[src/rtl/bus_ctrl_pkg.sv]
// Shared types for the bus controller slice: op-code encoding, decoder
// state enum and the classified strobe pattern enum.
package bus_ctrl_pkg;

  localparam logic [2:0] OP_NONE   = 3'd0;
  localparam logic [2:0] OP_SWAP   = 3'd1;
  localparam logic [2:0] OP_MOVE   = 3'd2;
  localparam logic [2:0] OP_LOADR1 = 3'd3;
  localparam logic [2:0] OP_LOADR2 = 3'd4;
  localparam logic [2:0] OP_LOADR3 = 3'd5;

  typedef enum logic [1:0] {
    ST_IDLE,
    ST_SW1,
    ST_SW2,
    ST_SW3
  } dec_state_t;

  typedef enum logic [2:0] {
    PAT_IDLE,
    PAT_MV,
    PAT_L1,
    PAT_L2,
    PAT_L3,
    PAT_S1,
    PAT_S3,
    PAT_ILLEGAL
  } bus_pat_t;

endpackage

[src/rtl/bus_pattern_classify.sv]
// Purely combinational classifier: maps the seven bus strobes onto a
// pattern enum and flags more than one bus driver in the same cycle.
module bus_pattern_classify
  import bus_ctrl_pkg::*;
(
  input  logic     i_R1out,
  input  logic     i_R2out,
  input  logic     i_R3out,
  input  logic     i_R1in,
  input  logic     i_R2in,
  input  logic     i_R3in,
  input  logic     i_Extern,
  output bus_pat_t o_pattern,
  output logic     o_contention
);

  logic [6:0] w_strobes;
  logic [3:0] w_drivers;

  assign w_strobes = {i_R1out, i_R2out, i_R3out, i_R1in, i_R2in, i_R3in, i_Extern};
  assign w_drivers = {i_R1out, i_R2out, i_R3out, i_Extern};

  // x & (x-1) clears the lowest set bit, so it is nonzero only for 2+ drivers
  assign o_contention = (w_drivers & (w_drivers - 4'd1)) != 4'd0;

  always_comb begin
    o_pattern = PAT_ILLEGAL;
    case (w_strobes)
      7'b000_000_0: o_pattern = PAT_IDLE;
      7'b100_010_0: o_pattern = PAT_MV;
      7'b000_100_1: o_pattern = PAT_L1;
      7'b000_010_1: o_pattern = PAT_L2;
      7'b000_001_1: o_pattern = PAT_L3;
      7'b010_001_0: o_pattern = PAT_S1;
      7'b001_100_0: o_pattern = PAT_S3;
      default:      o_pattern = PAT_ILLEGAL;
    endcase
  end

endmodule

[src/rtl/bus_op_decoder.sv]
// Watches the bus control strobes and reports completed register operations
// and protocol errors. Define BUS_OP_DECODER_STATS_EN to add op/err counters.
module bus_op_decoder
  import bus_ctrl_pkg::*;
#(
  parameter int N = 8
) (
  input  logic         Clock,
  input  logic         reset,
  input  logic         R1out,
  input  logic         R2out,
  input  logic         R3out,
  input  logic         R1in,
  input  logic         R2in,
  input  logic         R3in,
  input  logic         Extern,
  input  logic [N-1:0] BusWires,
  output logic         op_valid,
  output logic [2:0]   op_code,
  output logic [N-1:0] op_data,
  output logic         err_contention,
  output logic         err_illegal,
  output logic         err_swap_abort
`ifdef BUS_OP_DECODER_STATS_EN
  ,
  output logic [15:0]  op_count,
  output logic [7:0]   err_count
`endif
);

  dec_state_t     r_state;
  dec_state_t     w_nextState;
  bus_pat_t       w_pattern;
  logic           w_contention;
  logic           w_fresh;
  logic [2:0]     w_opCode;
  logic           w_errIllegal;
  logic           w_errAbort;

  logic           r_opValid;
  logic [2:0]     r_opCode;
  logic [N-1:0]   r_opData;
  logic           r_errContention;
  logic           r_errIllegal;
  logic           r_errAbort;

  bus_pattern_classify u_classify (
    .i_R1out      (R1out),
    .i_R2out      (R2out),
    .i_R3out      (R3out),
    .i_R1in       (R1in),
    .i_R2in       (R2in),
    .i_R3in       (R3in),
    .i_Extern     (Extern),
    .o_pattern    (w_pattern),
    .o_contention (w_contention)
  );

  // The pattern is decoded as if idle unless it continues the swap in progress
  assign w_fresh = (r_state == ST_IDLE) ||
                   (r_state == ST_SW1 && w_pattern != PAT_MV) ||
                   (r_state == ST_SW2 && w_pattern != PAT_S3) ||
                   (r_state == ST_SW3 && w_pattern != PAT_S3);

  always_ff @(posedge Clock) begin
    if (reset) r_state <= ST_IDLE;
    else       r_state <= w_nextState;
  end

  always_comb begin
    w_nextState = ST_IDLE;
    if (w_fresh) begin
      w_nextState = (w_pattern == PAT_S1) ? ST_SW1 : ST_IDLE;
    end else begin
      case (r_state)
        ST_SW1:  w_nextState = ST_SW2;
        ST_SW2:  w_nextState = ST_SW3;
        ST_SW3:  w_nextState = ST_SW3;
        default: w_nextState = ST_IDLE;
      endcase
    end
  end

  always_comb begin
    w_opCode     = OP_NONE;
    w_errIllegal = 1'b0;
    w_errAbort   = w_fresh && (r_state == ST_SW1 || r_state == ST_SW2);
    if (w_fresh) begin
      case (w_pattern)
        PAT_MV:      w_opCode = OP_MOVE;
        PAT_L1:      w_opCode = OP_LOADR1;
        PAT_L2:      w_opCode = OP_LOADR2;
        PAT_L3:      w_opCode = OP_LOADR3;
        PAT_S3:      w_errIllegal = 1'b1;
        PAT_ILLEGAL: w_errIllegal = 1'b1;
        default:     w_opCode = OP_NONE;
      endcase
    end else if (r_state == ST_SW2) begin
      w_opCode = OP_SWAP;
    end
  end

  // op_data only reloads on a completing op, so it holds between ops
  always_ff @(posedge Clock) begin
    if (reset) begin
      r_opValid       <= 1'b0;
      r_opCode        <= OP_NONE;
      r_opData        <= '0;
      r_errContention <= 1'b0;
      r_errIllegal    <= 1'b0;
      r_errAbort      <= 1'b0;
    end else begin
      r_opValid       <= (w_opCode != OP_NONE);
      r_opCode        <= w_opCode;
      if (w_opCode != OP_NONE) r_opData <= BusWires;
      r_errContention <= w_contention;
      r_errIllegal    <= w_errIllegal;
      r_errAbort      <= w_errAbort;
    end
  end

  assign op_valid       = r_opValid;
  assign op_code        = r_opCode;
  assign op_data        = r_opData;
  assign err_contention = r_errContention;
  assign err_illegal    = r_errIllegal;
  assign err_swap_abort = r_errAbort;

`ifdef BUS_OP_DECODER_STATS_EN
  logic [15:0] r_opCount;
  logic [7:0]  r_errCount;

  // Counters follow the registered pulses and stick at all-ones
  always_ff @(posedge Clock) begin
    if (reset) begin
      r_opCount  <= '0;
      r_errCount <= '0;
    end else begin
      if (r_opValid && r_opCount != 16'hFFFF) r_opCount <= r_opCount + 16'd1;
      if ((r_errContention || r_errIllegal || r_errAbort) && r_errCount != 8'hFF)
        r_errCount <= r_errCount + 8'd1;
    end
  end

  assign op_count  = r_opCount;
  assign err_count = r_errCount;
`endif

endmodule

[config.mk]
export PLATFORM = asap7
export DESIGN_NAME = bus_op_decoder
export DESIGN_NICKNAME = d
export VERILOG_FILES = /design/src/rtl/bus_ctrl_pkg.sv /design/src/rtl/bus_pattern_classify.sv /design/src/rtl/bus_op_decoder.sv
export SDC_FILE = /design/constraint.sdc
export NUM_CORES = 1
export LEC_CHECK = 0
export BUFFER_PORTS_ARGS = -buffer_cell BUFx2_ASAP7_75t_R
export CORE_MARGIN = 1.5
export CORE_UTILIZATION = 50
export CORNER = BC
export DETAILED_ROUTE_END_ITERATION = 8
export PLACE_DENSITY = 0.78
export SLEW_MARGIN = 15
export SYNTH_ARGS = -nofsm -noshare
export SYNTH_HDL_FRONTEND = slang
export SYNTH_SLANG_ARGS = --single-unit
[constraint.sdc]
# times in ps, capacitances in fF
create_clock -name Clock -period 270 [get_ports Clock]
set_input_delay 27 -clock Clock [delete_from_list [all_inputs] [get_ports Clock]]
set_output_delay 27 -clock Clock [all_outputs]
set_load 2 [all_outputs]
[asap7_excerpts/config.mk]
# Excerpt of asap7/config.mk
# The design's config.mk overrides what is set with ?=.
export DONT_USE_CELLS          = *x1p*_ASAP7* *xp*_ASAP7*
export DONT_USE_CELLS          += SDF* ICG*
export IO_PLACER_H             ?= M4
export IO_PLACER_V             ?= M5
export MIN_ROUTING_LAYER       ?= M2
export MIN_CLK_ROUTING_LAYER   ?= M4
export MAX_ROUTING_LAYER       ?= M7
[asap7_excerpts/tech.lef]
# Excerpt of asap7/lef/asap7_tech_1x_201209.lef
LAYER M2
  TYPE ROUTING ;
  DIRECTION HORIZONTAL ;
  WIDTH 0.018 ;
  PITCH 0.045 0.036 ;
END M2
LAYER M3
  TYPE ROUTING ;
  DIRECTION VERTICAL ;
  PITCH 0.036 ;
  WIDTH 0.018 ;
END M3
LAYER M4
  TYPE ROUTING ;
  DIRECTION HORIZONTAL ;
  PITCH 0.048 ;
  WIDTH 0.024 ;
END M4
LAYER M5
  TYPE ROUTING ;
  DIRECTION VERTICAL ;
  PITCH 0.048 ;
  WIDTH 0.024 ;
END M5
LAYER M6
  TYPE ROUTING ;
  DIRECTION HORIZONTAL ;
  PITCH 0.064 ;
  WIDTH 0.032 ;
END M6
LAYER M7
  TYPE ROUTING ;
  DIRECTION VERTICAL ;
  PITCH 0.064 ;
  WIDTH 0.032 ;
  TYPE ROUTING ;
  DIRECTION VERTICAL ;
END M7
# Excerpt of asap7/lef/asap7sc7p5t_28_R_1x_220121a.lef
SITE asap7sc7p5t
  CLASS CORE ;
  SIZE 0.054 BY 0.270 ;
END asap7sc7p5t
[asap7_excerpts/setRC.tcl]
# Excerpt of asap7/setRC.tcl
# Resistance in kohm and capacitance in fF, per um of wire. Final timing uses extracted values instead.
set_layer_rc -layer M2 -resistance 4.62311E-02 -capacitance 1.84542E-01
set_layer_rc -layer M3 -resistance 3.63251E-02 -capacitance 1.53955E-01
set_layer_rc -layer M4 -resistance 2.03083E-02 -capacitance 1.89434E-01
set_layer_rc -layer M5 -resistance 1.93005E-02 -capacitance 1.71593E-01
set_layer_rc -layer M6 -resistance 1.18619E-02 -capacitance 1.76146E-01
set_layer_rc -layer M7 -resistance 1.25311E-02 -capacitance 1.47030E-01
set_wire_rc -signal -resistance 3.23151E-02 -capacitance 1.73323E-01
set_wire_rc -clock -resistance 5.13971E-02 -capacitance 1.44549E-01
[asap7_excerpts/cells.lib]
/* Excerpt of the cell library that the flow read, with its values unchanged. It holds, for a
   selection of cell families, the type with the most total area after synthesis. It also covers
   part of the worst setup path after layout. Delay tables are given for some arcs of that path, cut
   to the rows and columns near its slews and loads. Units and nominal conditions, the same in each
   file, are given once. Other cells, attributes and tables are omitted. */
/* asap7/lib/NLDM/asap7sc7p5t_AO_RVT_FF_nldm_211120.lib.gz */
library (asap7sc7p5t_AO_RVT_FF_nldm_211120) {
  delay_model : table_lookup;
  capacitive_load_unit (1,ff);
  leakage_power_unit : "1pW";
  time_unit : "1ps";
  voltage_unit : "1V";
  nom_temperature : 0;
  nom_voltage : 0.77;
  operating_conditions (PVT_0P77V_0C) {
    process : 1;
    temperature : 0;
    voltage : 0.77;
  }
  lu_table_template (delay_template_7x7_x1) {
    variable_1 : input_net_transition;
    variable_2 : total_output_net_capacitance;
  }
  cell (AOI211x1_ASAP7_75t_R) {
    area : 0.17496;
    leakage_power () {
      value : 49.4074;
    }
    pin (Y) {
      direction : output;
      function : "(!A1 * !B * !C) + (!A2 * !B * !C)";
      timing () {
        related_pin : "A2";
        timing_sense : negative_unate;
        timing_type : combinational;
        cell_rise (delay_template_7x7_x1) {
          index_1 ("40, 80");
          index_2 ("0.72, 1.44");
          values ( \
            "13.521, 17.0448", \
            "15.8484, 20.1585" \
          );
        }
      }
    }
    pin (A1) {
      direction : input;
      capacitance : 0.91577;
    }
    pin (A2) {
      direction : input;
      capacitance : 0.997;
    }
    pin (B) {
      direction : input;
      capacitance : 0.975073;
    }
    pin (C) {
      direction : input;
      capacitance : 1.05968;
    }
  }
}
/* asap7/lib/NLDM/asap7sc7p5t_INVBUF_RVT_FF_nldm_220122.lib.gz */
library (asap7sc7p5t_INVBUF_RVT_FF_nldm_211120) {
  cell (INVx1_ASAP7_75t_R) {
    area : 0.04374;
    leakage_power () {
      value : 32.6162;
    }
    pin (Y) {
      direction : output;
      function : "!A";
    }
    pin (A) {
      direction : input;
      capacitance : 0.683716;
    }
  }
}
/* asap7/lib/NLDM/asap7sc7p5t_OA_RVT_FF_nldm_211120.lib.gz */
library (asap7sc7p5t_OA_RVT_FF_nldm_211120) {
  cell (OA21x2_ASAP7_75t_R) {
    area : 0.10206;
    leakage_power () {
      value : 118.393;
    }
    pin (Y) {
      direction : output;
      function : "(A1 * B) + (A2 * B)";
    }
    pin (A1) {
      direction : input;
      capacitance : 0.618357;
    }
    pin (A2) {
      direction : input;
      capacitance : 0.64849;
    }
    pin (B) {
      direction : input;
      capacitance : 0.636321;
    }
  }
}
/* asap7/lib/NLDM/asap7sc7p5t_SIMPLE_RVT_FF_nldm_211120.lib.gz */
library (asap7sc7p5t_SIMPLE_RVT_FF_nldm_250407) {
  lu_table_template (delay_template_7x7) {
    variable_1 : input_net_transition;
    variable_2 : total_output_net_capacitance;
  }
  cell (NOR3x1_ASAP7_75t_R) {
    area : 0.16038;
    pin (Y) {
      direction : output;
      function : "(!A * !B * !C)";
      timing () {
        related_pin : "C";
        timing_sense : negative_unate;
        timing_type : combinational;
        cell_rise (delay_template_7x7) {
          index_1 ("20, 40");
          index_2 ("2.88, 5.76, 11.52");
          values ( \
            "17.5203, 25.0658, 40.0496", \
            "20.1755, 28.3482, 43.5199" \
          );
        }
      }
    }
    pin (A) {
      direction : input;
      capacitance : 1.43523;
    }
    pin (B) {
      direction : input;
      capacitance : 1.39649;
    }
    pin (C) {
      direction : input;
      capacitance : 1.3572;
    }
  }
  cell (OR4x1_ASAP7_75t_R) {
    area : 0.10206;
    pin (Y) {
      direction : output;
      function : "(A) + (B) + (C) + (D)";
      timing () {
        related_pin : "A";
        timing_sense : positive_unate;
        timing_type : combinational;
        cell_fall (delay_template_7x7) {
          index_1 ("10, 20, 40");
          index_2 ("2.88, 5.76");
          values ( \
            "30.3266, 38.2458", \
            "33.0125, 40.9382", \
            "38.0753, 46.0905" \
          );
        }
      }
    }
    pin (A) {
      direction : input;
      capacitance : 0.65693;
    }
    pin (B) {
      direction : input;
      capacitance : 0.613645;
    }
    pin (C) {
      direction : input;
      capacitance : 0.612334;
    }
    pin (D) {
      direction : input;
      capacitance : 0.630443;
    }
  }
}
/* asap7/lib/NLDM/asap7sc7p5t_SEQ_RVT_FF_nldm_220123.lib */
library (asap7sc7p5t_SEQ_RVT_FF_nldm_220123) {
  lu_table_template (delay_template_7x7) {
    variable_1 : input_net_transition;
    variable_2 : total_output_net_capacitance;
  }
  cell (DFFHQNx1_ASAP7_75t_R) {
    area : 0.2916;
    leakage_power () {
      value : 150.698;
    }
    pin (QN) {
      direction : output;
      function : "IQN";
      timing () {
        related_pin : "CLK";
        timing_sense : non_unate;
        timing_type : rising_edge;
        cell_fall (delay_template_7x7) {
          index_1 ("5, 10, 20");
          index_2 ("1.44, 2.88, 5.76, 11.52");
          values ( \
            "35.789, 41.5655, 50.4255, 65.2031", \
            "37.3171, 43.095, 51.954, 66.7169", \
            "40.0331, 45.8049, 54.6668, 69.46" \
          );
        }
      }
    }
    pin (CLK) {
      direction : input;
      capacitance : 0.52201;
    }
    pin (D) {
      direction : input;
      capacitance : 0.62135;
    }
    ff (IQN,IQNN) {
      clocked_on : "CLK";
      next_state : "!D";
    }
  }
}
; ---- Word-level counts from Yosys, hierarchy flattened
; Index checks and enable logic that the tools add are counted.
[classes]
addsub = 1
eq_ne = 18
mux = 8
bitwise_logic = 2
n_reduce_logical = 15
[ops]
columns = cell, count
row1 = $pmux 3 s7, 1
row2 = $eq 3x3->1 const B, 4
row3 = $pmux 3 s4, 1
row4 = $eq 7x2->1 const B, 1
row5 = $eq 7x3->1 const B, 1
row6 = $eq 7x4->1 const B, 1
row7 = $eq 7x5->1 const B, 1
row8 = $eq 7x6->1 const B, 1
row9 = $eq 7x7->1 const B, 1
row10 = $logic_not 7->1, 1
row11 = $eq 3x2->1 const B, 2
row12 = $reduce_or 2->1, 3
row13 = $and 4x4->4, 1
row14 = $eq 2x2->1 const B, 2
row15 = $logic_and 1x1->1, 4
row16 = $logic_or 1x1->1, 4
row17 = $pmux 2 s2, 1
row18 = $reduce_bool 4->1, 1
row19 = $sub 4x1->4 const B, 1
row20 = $eq 3x1->1 const B, 1
row21 = $mux 1, 3
row22 = $mux 3, 1
row23 = $ne 3x1->1 const B, 1
row24 = $ne 3x3->1 const B, 1
row25 = other kinds (5), 5
[totals]
regBits = 17
inputBits = 17
out_inout_bits = 15
word_cells = 51

; ---- Logic depth before layout (Yosys ltp)
[logic_depth]
word_depth = 9
mapped_depth = 7
mapped_depth_nobuf = 5

; ---- By module
; Synthesis repeated with hierarchy kept, for this count alone.
[unflattened]
cells_unflattened = 130
hier_area_um2 = 15.222
[by_module_without_submodules]
columns = module, instances, cells_each, area_per_inst_um2, seq_area_each_um2
row1 = bus_op_decoder, 1, 96, 12.014, 4.957
row2 = bus_pattern_classify, 1, 34, 3.208, 0.000

; ---- Least setup slack after synthesis
; OpenSTA, ideal clock, no wires.
[synth_timing]
kind = input -> register
startpoint = in R2out
endpoint = reg r_opData[0] (netlist: op_data[0])
setup_ps = 12.9
arrival_ps = 170.8
required_time_ps = 257.1
path_slack_ps = 86.3
stages = 7
path_buffers = 2
path_cell_list = BUFx6f -> OR2x2 -> OR5x1 -> OA222x2 -> BUFx6f -> NOR2x2 -> AOI211x1
[synth_between]
elab_chain_cells = 9
elab_cells_between_ends = 23
cone_classes = eq/ne: 12 / mux: 3 / reduce/logical: 8
[synth_rtl]
columns = element, line_no
row1 = "start, declared", bus_op_decoder.sv:11  ; input logic R2out,
row2 = $eq 7x5->1 (tied with other cells), bus_pattern_classify.sv:28  ; case (w_strobes)
row3 = $pmux 3 s7 (*), bus_pattern_classify.sv:28
row4 = $ne 3x1->1, bus_op_decoder.sv:61  ; (r_state == ST_SW1 && w_pattern != PAT_MV) ||
row5 = $logic_and 1x1->1, bus_op_decoder.sv:61
row6 = $logic_or 1x1->1, bus_op_decoder.sv:60  ; assign w_fresh = (r_state == ST_IDLE) ||
row7 = $logic_or 1x1->1, bus_op_decoder.sv:61
row8 = $logic_or 1x1->1, bus_op_decoder.sv:62  ; (r_state == ST_SW2 && w_pattern != PAT_S3) ||
row9 = $mux 3 (*), bus_op_decoder.sv:88  ; if (w_fresh) begin
row10 = $reduce_bool 3->1 (*), bus_op_decoder.sv:115  ; if (w_opCode != OP_NONE) r_opData <= BusWires;
row11 = "end signal, assigned", bus_op_decoder.sv:115
row12 = "end, declared", bus_op_decoder.sv:42  ; logic [N-1:0] r_opData;
; Mark *: on every way between the ends. The rest lies on a longest branch, timed or not.
; A chain may end at the register's enable or synchronous reset.

; ---- Worst setup path after layout
[layout_timing]
startpoint = reg r_state[1]
endpoint = reg r_opData[1] (netlist: op_data[1])
[layout_between]
elab_chain_cells = 7
elab_cells_between_ends = 13
cone_classes = eq/ne: 3 / mux: 2 / reduce/logical: 8
[layout_rtl]
columns = element, line_no
row1 = "start, declared", bus_op_decoder.sv:31  ; dec_state_t r_state;
row2 = "start signal, assigned", bus_op_decoder.sv:67  ; else r_state <= w_nextState;
row3 = $eq 2x1->1, bus_op_decoder.sv:61
row4 = $logic_and 1x1->1, bus_op_decoder.sv:61
row5 = $logic_or 1x1->1, bus_op_decoder.sv:60
row6 = $logic_or 1x1->1, bus_op_decoder.sv:61
row7 = $logic_or 1x1->1, bus_op_decoder.sv:62
row8 = $mux 3 (*), bus_op_decoder.sv:88
row9 = $reduce_bool 3->1 (*), bus_op_decoder.sv:115
; Marked as above.

; ---- Use of the excerpt's cells after synthesis
[synth_cells_by_type]
columns = lib_cell, count, total_area_um2
row1 = DFFHQNx1, 17, 4.957
row2 = INVx1, 33, 1.443
row3 = AOI211x1, 8, 1.400
row4 = OA21x2, 10, 1.021
row5 = OR4x1, 2, 0.204
row6 = NOR3x1, 1, 0.160
row7 = types not in the excerpt (20), 40, 4.476
row8 = all cells, 111, 13.661

; ---- Cell delays on the worst setup path of the routed design
; Extracted parasitics: loads include the wires, and delays are computed at the effective capacitance, not at the whole load.
[layout_launch]
kind = register -> register
launch_clk_at_ps = 31.6
[layout_arcs]
columns = lib_cell, pins, edge_in_out, wire_delay_in_ps, input_slew_ps, output_load_fF, cell_delay_ps, t_out_ps
row1 = DFFHQNx1, CLK -> QN, rise -> fall, 0.0, 19.8, 4.11, 49.3, 80.9
row2 = OR4x1, A -> Y, fall -> fall, 0.5, 32.0, 3.02, 36.3, 117.7
row3 = NOR3x1, C -> Y, fall -> rise, 0.4, 22.3, 8.44, 32.1, 150.1
row4 = NOR2x2, A -> Y, rise -> fall, 0.7, 57.1, 10.04, 31.2, 182.0
row5 = AOI211x1, A2 -> Y, fall -> rise, 0.6, 40.8, 0.87, 14.3, 196.9
[layout_path_end]
arrival_ps = 197.1
required_time_ps = 290.8
path_slack_ps = 93.7

==> impl_metrics.json <==
{
  "clkSinkCount": 17,
  "power_report.internal_total_mw": 0.1303,
  "setup_total_negative_slack_ps": 0,
  "drt_iter0_drc": 27,
  "cp_cell_sequence": "OR4x1 -> NOR3x1 -> NOR2x2 -> AOI211x1",
  "syn_area_um2": 13.66,
  "postLayoutSetupSlackWorst_ps": 93.73,
  "timing.reg2reg.worst_path_depth": 4,
  "period_minus_slack_ps": 176.3,
  "area_delta_synth_final_pct": 22.63,
  "clock_latency_ps": 32,
  "die_h_um": 8.227,
  "reg2reg_from": "r_state[1]",
  "synth_compound_gate_area_share_pct": 22.63,
  "number_of_hold_buffers_added_after_cts": 0,
  "finalHoldWorstSlack_ps": 13.80,
  "timing.critical_path.to": "op_data[1]",
  "power.share.sequential_pct": 56.2,
  "p_sw_share_pct": 25.61,
  "worst_flop_to_flop_path_endpoint": "op_data[1]",
  "grt.total_usage_pct": 4.648,
  "share_of_the_cycle_needed_by_the_critical_path_after_routing_pct": 65.28,
  "power.ir.vdd_worst_mv": 4.064,
  "die_area_um2": 67.68,
  "worst-endpoint-arrival_ps": 197,
  "crit_start": "r_state[1]",
  "synth_fa_ha_area_share_pct": 0.9605,
  "clkTransAtPathRegs_ps": 21,
  "post_route_cells_drive_above_1_share_pct": 42.25,
  "gpl_wtd_cong": 0.4757,
  "postSynthRegisterBits": 17,
  "hold_path_class": "input pin to flip-flop",
  "synth_simple_gate_area_share_pct": 22.31,
  "placement_stage_worst_setup_slack_ps": 68.80,
  "vias_in_the_first_global_route": 967,
  "yosys-top-cells-count": "INVx1, DFFHQNx1, OA21x2",
  "worstSetupEndpointType": "flip-flop",
  "initial_cell_density_of_the_core_pct": 54.22,
  "critPathLaunchType": "flip-flop",
  "worst_hold_path.num_cells": 2,
  "post-route-util_pct": 66.49,
  "relSlewSlack_pct": 82.16,
  "crit_cells": 4,
  "leakagePower_nw": 9.938,
  "power-per-cell-area_nw_per_um2": 10460,
  "drv_cap": 0,
  "switchingPower_mw": 0.04487,
  "num_antenna_cells": 0,
  "die_width_um": 8.227,
  "cts_made_buffers": 3,
  "synth-async-reset-ratio_pct": 0,
  "criticalPathCategory": "flip-flop to flip-flop",
  "synth.lib_cells_used.distinct": 26,
  "fin_skew_ps": 1.018,
  "register_area_um2": 4.957,
  "timing_max_transition_violations_final": 0,
  "power_frac_clock_pct": 27.8,
  "clock_tree.buffer_depth": 2,
  "synth_cells": 111,
  "cp_slowest_stage_delay_ps": 49,
  "grt_max_degree": 14,
  "ant_nets": 0,
  "port-buffer-count": 31,
  "critical_path_buf_inv_count": 0,
  "finalNonFillerCells": 178,
  "drt-wirelength-per-cell_um": 1.376,
  "avgSynthCellArea_um2": 0.1231,
  "tritoncts_clock_tree": "done",
  "route.final.wire_length_um": 245,
  "critPathRequiredTime_ps": 291,
  "fillerInstances": 150,
  "sequential_element_share_of_the_synthesized_area_pct": 36.29,
  "hpwl_um": 208.1,
  "synth_fp_nets": 128,
  "drtPass1Iterations": 2,
  "route.detailed.drc": 0,
  "cpMaxStageDelayCell": "DFFHQNx1",
  "core_area_um2": 25.19,
  "placedCellCount": 174,
  "rsz0062_at_grt": "false",
  "timing.critical_path.fanout_max": 10,
  "cts_post_setup_buffers_inserted": 0,
  "r2r_slack_ps": 94,
  "totalPowerFinal_mw": 0.1752,
  "finalSetupViolations": 0,
  "combinational_power_share_pct": 16.1,
  "run_status": "finished clean",
  "final_nets": 160,
  "finalHoldViolations": 0,
  "detailed_place.area_um2": 16.46,
  "worst_slew_pin_slew_ps": 57.08,
  "fp-row-count": 18,
  "drt-vias-per-instance": 5.629,
  "cp_top_family": "simple AND/OR/NAND/NOR gates",
  "yosys.area.top_type": "DFFHQNx1",
  "cts.htree.levels": 1,
  "synth.most_common_cell": "INVx1",
  "ctsResizeCount": 0,
  "area_of_the_multi_input_gates_um2": 6.751,
  "max_freq_mhz": 5673,
  "globalRouteOverflowTotal": 0,
  "synthXorXnorAreaFrac_pct": 3.522,
  "ys_top_cells_by_area": "DFFHQNx1, INVx1, AOI211x1",
  "cts_root_buffer": "BUFx2",
  "synth_comb_area_leader": "compound AO/OA/AOI/OAI gates",
  "io_pins": 32,
  "dr_total_vias": 1002,
  "ys.flop_type": "DFFHQNx1",
  "finish.instance_area_um2": 16.75,
  "grt_pass1_wl_um": 420,
  "ys_warn_count": 1,
  "post-synth-top-area-fraction_pct": 36.29
}
==> registers in the layout, summed over array words and instances, names as in the netlist <==
signal          flops
err_contention      1
op_code             3
err_illegal         1
r_state             2
op_valid            1
op_data             8
err_swap_abort      1
==> worst min path at each step <==
| stage | end | slack, ps | startpoint |
|---|---|---|---|
| after detailed placement | op_data[2] | 40 | op_data[2] |
| after global routing | r_state[0] | 15 | reset |
| after global placement | op_data[5] | 40 | op_data[5] |
| after floorplan | op_data[7] | 22 | reset |
| after CTS | op_code[2] | 13 | reset |
| final | op_code[2] | 14 | reset |
==> power by group through the flow <==
| stage | Sequential, mW | Clock, mW | Combinational, mW |
|---|---|---|---|
| final | 0.0984 | 0.0487 | 0.0281 |
| after detailed placement | 0.102 | 0 | 0.0283 |
| after floorplan | 0.102 | 0 | 0.0188 |
| after CTS | 0.0984 | 0.0495 | 0.0283 |
| after global routing | 0.0984 | 0.0512 | 0.0295 |
| after global placement | 0.102 | 0 | 0.0279 |
==> metal layers <==
layer / up-vias / GRT usage, % / wire, um
M7: - / 0 / 0
M6: 0 / 0 / 0
M1: 426 / - / -
M4: 20 / 2.361 / 24
M5: 0 / 1.968 / 15
M3: 67 / 8.787 / 112
M2: 489 / 9.683 / 93
==> cells in the final DEF, fill, tap and decap left out, types with 2 or more instances in the layout <==
master,Yosys,final
INVx1,33,33
NOR2x1,4,4
AND5x1,2,2
AOI211x1,8,8
OR2x2,3,3
AND2x2,2,2
OA21x2,10,10
OR4x1,2,2
BUFx2,1,35
XOR2x2,3,3
AND3x1,2,2
NAND2x1,2,2
DFFHQNx1,17,17
OR5x1,4,4
AOI21x1,2,2
OR3x1,4,4
==> worst reg2reg max path, stage by stage (launching register included) <==
cell and delay [ps]:
DFFHQNx1 49, OR4x1 37, NOR3x1 32, NOR2x2 32
AOI211x1 15
==> cells by family after synthesis <==
group / count (synthesis)
xor gates and xnor gates: 3
adders and majority gates: 1
and+or+nand+nor: 30
DFF: 17
AOI/OAI and AO/OA: 23
buffers and inverters: 37
==> area by class of cell <==
| cell class | count | area share (%) |
|---|---|---|
| multi-input combinational | 57 | 40.30 |
| tap | 36 | 6.266 |
| clock buffer | 4 | 1.741 |
| inverter | 33 | 8.616 |
| timing repair buffer | 31 | 13.49 |
| sequential | 17 | 29.59 |
Power figures use the tool's default switching activity.
